$ cat src/rtl/window_gen_3x3_if.sv
// Pixel stream in, 3x3 window plus strobes and position counters out.
// The master drives pixels; the slave is the window generator.
interface window_gen_3x3_if;
    logic              pix_valid;
    logic signed [7:0] pix_in;
    logic signed [7:0] window [0:8];
    logic              win_valid;
    logic              frame_done;
    logic [9:0]        row_idx;
    logic [9:0]        col_idx;

    modport master (
        output pix_valid, pix_in,
        input  window, win_valid, frame_done, row_idx, col_idx
    );

    modport slave (
        input  pix_valid, pix_in,
        output window, win_valid, frame_done, row_idx, col_idx
    );
endinterface

$ cat src/rtl/window_gen_3x3.sv
// Streaming 3x3 window generator: two line buffers hold rows r-2 and r-1,
// and a 3x3 shift register forms the neighbourhood ending at the latest pixel.
module window_gen_3x3 #(
    parameter int IMG_W = 28,
    parameter int IMG_H = 28
) (
    input  logic             clk,
    input  logic             rst,
    window_gen_3x3_if.slave  win_if
);
    localparam int         AW       = (IMG_W > 1) ? $clog2(IMG_W) : 1;
    localparam logic [9:0] LAST_COL = 10'(IMG_W - 1);
    localparam logic [9:0] LAST_ROW = 10'(IMG_H - 1);

    logic              accept;
    logic [9:0]        col_q, col_d;
    logic [9:0]        row_q, row_d;
    logic [AW-1:0]     addr;
    logic signed [7:0] lb_top [0:IMG_W-1];
    logic signed [7:0] lb_mid [0:IMG_W-1];
    logic signed [7:0] top_rd, mid_rd;
    logic signed [7:0] new_col [0:2];
    logic signed [7:0] win_q [0:8];
    logic              win_valid_q;
    logic              frame_done_q;

    assign accept = win_if.pix_valid;
    assign addr   = col_q[AW-1:0];
    assign top_rd = lb_top[addr];
    assign mid_rd = lb_mid[addr];

    assign new_col[0] = top_rd;
    assign new_col[1] = mid_rd;
    assign new_col[2] = win_if.pix_in;

    always_comb begin
        col_d = col_q;
        row_d = row_q;
        if (accept) begin
            if (col_q == LAST_COL) begin
                col_d = '0;
                row_d = (row_q == LAST_ROW) ? 10'd0 : row_q + 10'd1;
            end else begin
                col_d = col_q + 10'd1;
            end
        end
    end

    // Line buffers are never cleared; row/col gating keeps stale data hidden.
    always_ff @(posedge clk) begin
        if (!rst && accept) begin
            lb_top[addr] <= mid_rd;
            lb_mid[addr] <= win_if.pix_in;
        end
    end

    always_ff @(posedge clk) begin
        if (rst) begin
            for (int i = 0; i < 9; i++) begin
                win_q[i] <= '0;
            end
        end else if (accept) begin
            for (int i = 0; i < 3; i++) begin
                win_q[3*i]     <= win_q[3*i + 1];
                win_q[3*i + 1] <= win_q[3*i + 2];
                win_q[3*i + 2] <= new_col[i];
            end
        end
    end

    always_ff @(posedge clk) begin
        if (rst) begin
            col_q        <= '0;
            row_q        <= '0;
            win_valid_q  <= 1'b0;
            frame_done_q <= 1'b0;
        end else begin
            col_q        <= col_d;
            row_q        <= row_d;
            win_valid_q  <= accept && (row_q >= 10'd2) && (col_q >= 10'd2);
            frame_done_q <= accept && (row_q == LAST_ROW) && (col_q == LAST_COL);
        end
    end

    generate
        for (genvar gi = 0; gi < 9; gi++) begin : g_win_out
            assign win_if.window[gi] = win_q[gi];
        end
    endgenerate

    assign win_if.win_valid  = win_valid_q;
    assign win_if.frame_done = frame_done_q;
    assign win_if.row_idx    = row_q;
    assign win_if.col_idx    = col_q;
endmodule

$ cat src/flat_wrapper.sv
// flat-port wrapper written by rule: the top's interface ports become plain ports
module window_gen_3x3_flat 
#(
    parameter int IMG_W = 28,
    parameter int IMG_H = 28
)
  (clk, rst, win_if_pix_valid, win_if_pix_in, win_if_window, win_if_win_valid, win_if_frame_done, win_if_row_idx, win_if_col_idx);
  window_gen_3x3_if win_if_i ();
  input  logic clk;
  input  logic rst;
  input wire logic [$bits(win_if_i.pix_valid)-1:0] win_if_pix_valid;
  input wire logic [$bits(win_if_i.pix_in)-1:0] win_if_pix_in;
  output wire logic [$bits(win_if_i.window)-1:0] win_if_window;
  output wire logic [$bits(win_if_i.win_valid)-1:0] win_if_win_valid;
  output wire logic [$bits(win_if_i.frame_done)-1:0] win_if_frame_done;
  output wire logic [$bits(win_if_i.row_idx)-1:0] win_if_row_idx;
  output wire logic [$bits(win_if_i.col_idx)-1:0] win_if_col_idx;
  assign win_if_i.pix_valid = win_if_pix_valid;
  assign win_if_i.pix_in = win_if_pix_in;
  assign win_if_window = {>>{win_if_i.window}};
  assign win_if_win_valid = win_if_i.win_valid;
  assign win_if_frame_done = win_if_i.frame_done;
  assign win_if_row_idx = win_if_i.row_idx;
  assign win_if_col_idx = win_if_i.col_idx;
  window_gen_3x3 #(.IMG_W(IMG_W), .IMG_H(IMG_H)) u_core (.clk(clk), .rst(rst), .win_if(win_if_i));
endmodule
$ cat config.mk
export PLATFORM = asap7
export DESIGN_NAME = window_gen_3x3_flat
export DESIGN_NICKNAME = d
export VERILOG_FILES = /design/src/rtl/window_gen_3x3_if.sv /design/src/rtl/window_gen_3x3.sv /design/src/flat_wrapper.sv
export SDC_FILE = /design/constraint.sdc
export NUM_CORES = 1
export LEC_CHECK = 0
export CORE_ASPECT_RATIO = 1.75
export CORE_MARGIN = 0.5
export CORE_UTILIZATION = 63
export CORNER = BC
export DETAILED_ROUTE_END_ITERATION = 16
export DONT_BUFFER_PORTS = 1
export PLACE_DENSITY = 0.78
export SETUP_SLACK_MARGIN = 15.0
export SYNTH_ARGS = -nofsm -noshare
export SYNTH_HDL_FRONTEND = slang
export SYNTH_SLANG_ARGS = --single-unit
$ cat constraint.sdc
# times in ps, capacitances in fF
create_clock -name clk -period 298 [get_ports clk]
set_clock_uncertainty 15 [all_clocks]
set_input_delay 29.8 -clock clk [delete_from_list [all_inputs] [get_ports clk]]
set_output_delay 29.8 -clock clk [all_outputs]
set_load 1 [all_outputs]
==> flow_summary.toml <==
[floorplanning]
start_util = 0.637
ios = 105
die_area_um2 = 620
die_h_um = 32.6
die_w_um = 19.0
core_um2 = 563
rows = 116

[cells_and_area]
finalNonFillerCells = 2969
drive_above_1_share = 0.273
final_common_cell = "DFFHQNx1"
multi_input_area_um2 = 170
syn_to_final_growth_pct = 3.64
diodes = 0
layout.nets = 2730
seqCellArea_um2 = 160
layout_common_cells = "DFFHQNx1, AO21x1, NOR2x1, NAND2x1, INVx1"
n_fill_cell = 2842

[timing]
max_slew.worst_pin.slew_ps = 177
slew_headroom = 0.447
finalHoldViolations = 0
layout_setup_ws_ps = 3.76
slew_violations = 0
setup_viol = 0
fmax_mhz = 3400
grt_setup_unrepaired = "yes"
min_period_ps = 294
finalCritPeriodShare = 0.987

[critical_path]
r2r_end = "u_core.lb_top[5][1]"
endpoint_kind = "register"
cp_max_fo = 28
rr_worst_depth = 7
r2r_slack_ps = 4
critPathCapture = "u_core.lb_top[5][1]"
required_ps = 350
crit_arrival_ps = 346
crit_path_start_kind = "register"
setup.worst_path.class = "register to register"

[global_routing]
grt_use_total = 0.142
grt_pass1_wl_um = 11300
gr-total-overflow = 0
grt_pass1_vias = 21149
grt_max_degree = 104

[yosys]
syn_inst = 2776
ys_ff_latch = 547
synth_warnings = 1
netlist_area_um2 = 359
synth_nets = 2787
synth-compound-area-share = 0.244
avgSynthCellArea_um2 = 0.129
synthXorXnorAreaFrac = 0.00317
yosysUniqueCellTypes = 38
synth_seq_area_share = 0.445
synthAdderAreaFrac = 0
yosys.area_share.simple = 0.226
synth_comb_area_leader = "compound AO/OA/AOI/OAI gates"

[routing]
drt-initial-drc-count = 755
detail-route-antenna-nets = 0
viasPerCell = 7.93
drc = 0
totalWireLength_um = 7510
wire_per_inst_um = 2.53
drt_pre_antenna_iters = 4
vias = 23548

[outcome]
outcome = "complete, no violations"

[cts]
cts_tree = "done"
clkSlewWorstSetupHoldPaths_ps = 20
clock_sinks = 547
cts_made_buffers = 24
clk_latency_ps = 77
cts.htree.levels = 1
cts_buffer_depth = 3
cts-root-buf = "BUFx8"

[placement]
dp.cells = 2856
numPortBuffers = 0
gp_congestion = 0.591
dp_slack_ps = 4.85
hpwl_um = 5040

[power_and_ir_drop]
power.density_mw_per_mm2 = 16800
ir_worst_vdd_v = 0.00765
power.total_mw = 6.24
p_leak_nw = 253

[job]
drv_cap = 0

[hold_path]
hold_path.class = "input port to register"
worstHoldStart = "win_if_pix_in[1]"
==> where the power goes <==
group	switching, mW	internal [mW]	total (mW)
sequential	0.157	3.09	3.25
clock	0.929	0.960	1.89
combinational	0.544	0.558	1.10
total	1.63	4.61	6.24
==> area by class of cell <==
cell class	instances	share of cell area
inverters	201	0.0239
flip-flops and latches	547	0.429
multi-input cells	1790	0.457
well taps	232	0.0182
clock buffers	40	0.0274
clock inverters	4	0.000784
repair buffers	155	0.0435
==> worst min path at each step <==
stage	endpoint	slack, ps	cells past startpoint
after floorplan	u_core.lb_mid[26][1]	29	2
after global placement	u_core.win_if.row_idx[3]	13	1
after detailed placement	u_core.win_if.row_idx[3]	13	1
after CTS	u_core.lb_mid[11][2]	1	4
after global routing	u_core.lb_mid[10][2]	2	4
final	u_core.lb_mid[26][1]	2	3
==> sequential cells by signal (all words and copies together) (netlist names), named ones only <==
register and count:
u_core.win_if.row_idx 10, u_core.win_q 72, u_core.win_if.frame_done 1, u_core.lb_mid 224
u_core.win_if.col_idx 10, u_core.win_if.win_valid 1, u_core.lb_top 224
==> cell usage after synthesis (all sizes together) <==
cell,instances,share of area
AND3,30,0.0073
BUF,239,0.058
OA21,96,0.027
NOR3,1,0.00045
AOI221,3,0.0017
XNOR2,7,0.0032
OAI21,21,0.0068
OR5,6,0.0020
OR2,22,0.0054
AOI22,10,0.0041
AND4,9,0.0026
AO21,505,0.13
AO33,12,0.0049
AO22,4,0.0015
OA211,168,0.055
OR3,40,0.0098
OA22,1,0.00041
NOR2,363,0.089
AO221,22,0.0089
OR4,17,0.0048
AOI21,10,0.0033
AO32,2,0.00065
INV,201,0.025
DFFHQN,547,0.44
AND2,168,0.041
NAND2,263,0.064
OAI22,1,0.00041
AO222,8,0.0039
==> critical path: stages (launching register included) <==
cell,delay [ps]
DFFHQNx3,61
BUFx12f,22
BUFx4,30
OA211x2,26
OR5x1,38
OA211x2,35
BUFx12f,16
AO21x2,24
==> stage by stage <==
| stage | hold WS, ps | instance area (um2) | TNS [ps] | utilization |
|---|---|---|---|---|
| 2_1_floorplan | 28.6 | 359 | 0 | - |
| 3_3_place_gp | 13.0 | 354 | 0 | 0.629 |
| 3_5_place_dp | 13.3 | 354 | 0 | 0.629 |
| 4_1_cts | 1.32 | 370 | 0 | 0.657 |
| 5_1_grt | 2.07 | 372 | -0.353 | 0.660 |
| 6_report | 2.07 | 372 | 0 | 0.660 |
==> cells by family (layout without fill, tap and decap cells) <==
logic type	after synthesis	in the layout
xor+xnor	7	7
simple gates	919	919
compound gates	863	864
buf+inv	440	400
flops	547	547
==> timing repair <==
item | in CTS | in global routing
setup buffers | 7 | 10
cloned | 1 | 3
endpoints found under the setup margin | 184 | 232
endpoints found under the hold margin | 324 | 5
hold buffers | 46 | 2
pin swaps | 1 | 9
==> layer usage <==
layer  share of wire  wire length, um  up-vias  track usage
M5             0.016              119        2       0.0192
M7                 0                0        -            0
M4             0.098              733       91       0.0180
M1                 -                -     9094            -
M2              0.34             2540    12989        0.312
M6           0.00027                2        0            0
M3              0.55             4110     1372        0.330
Note: power is estimated with default switching activity, not from simulation.
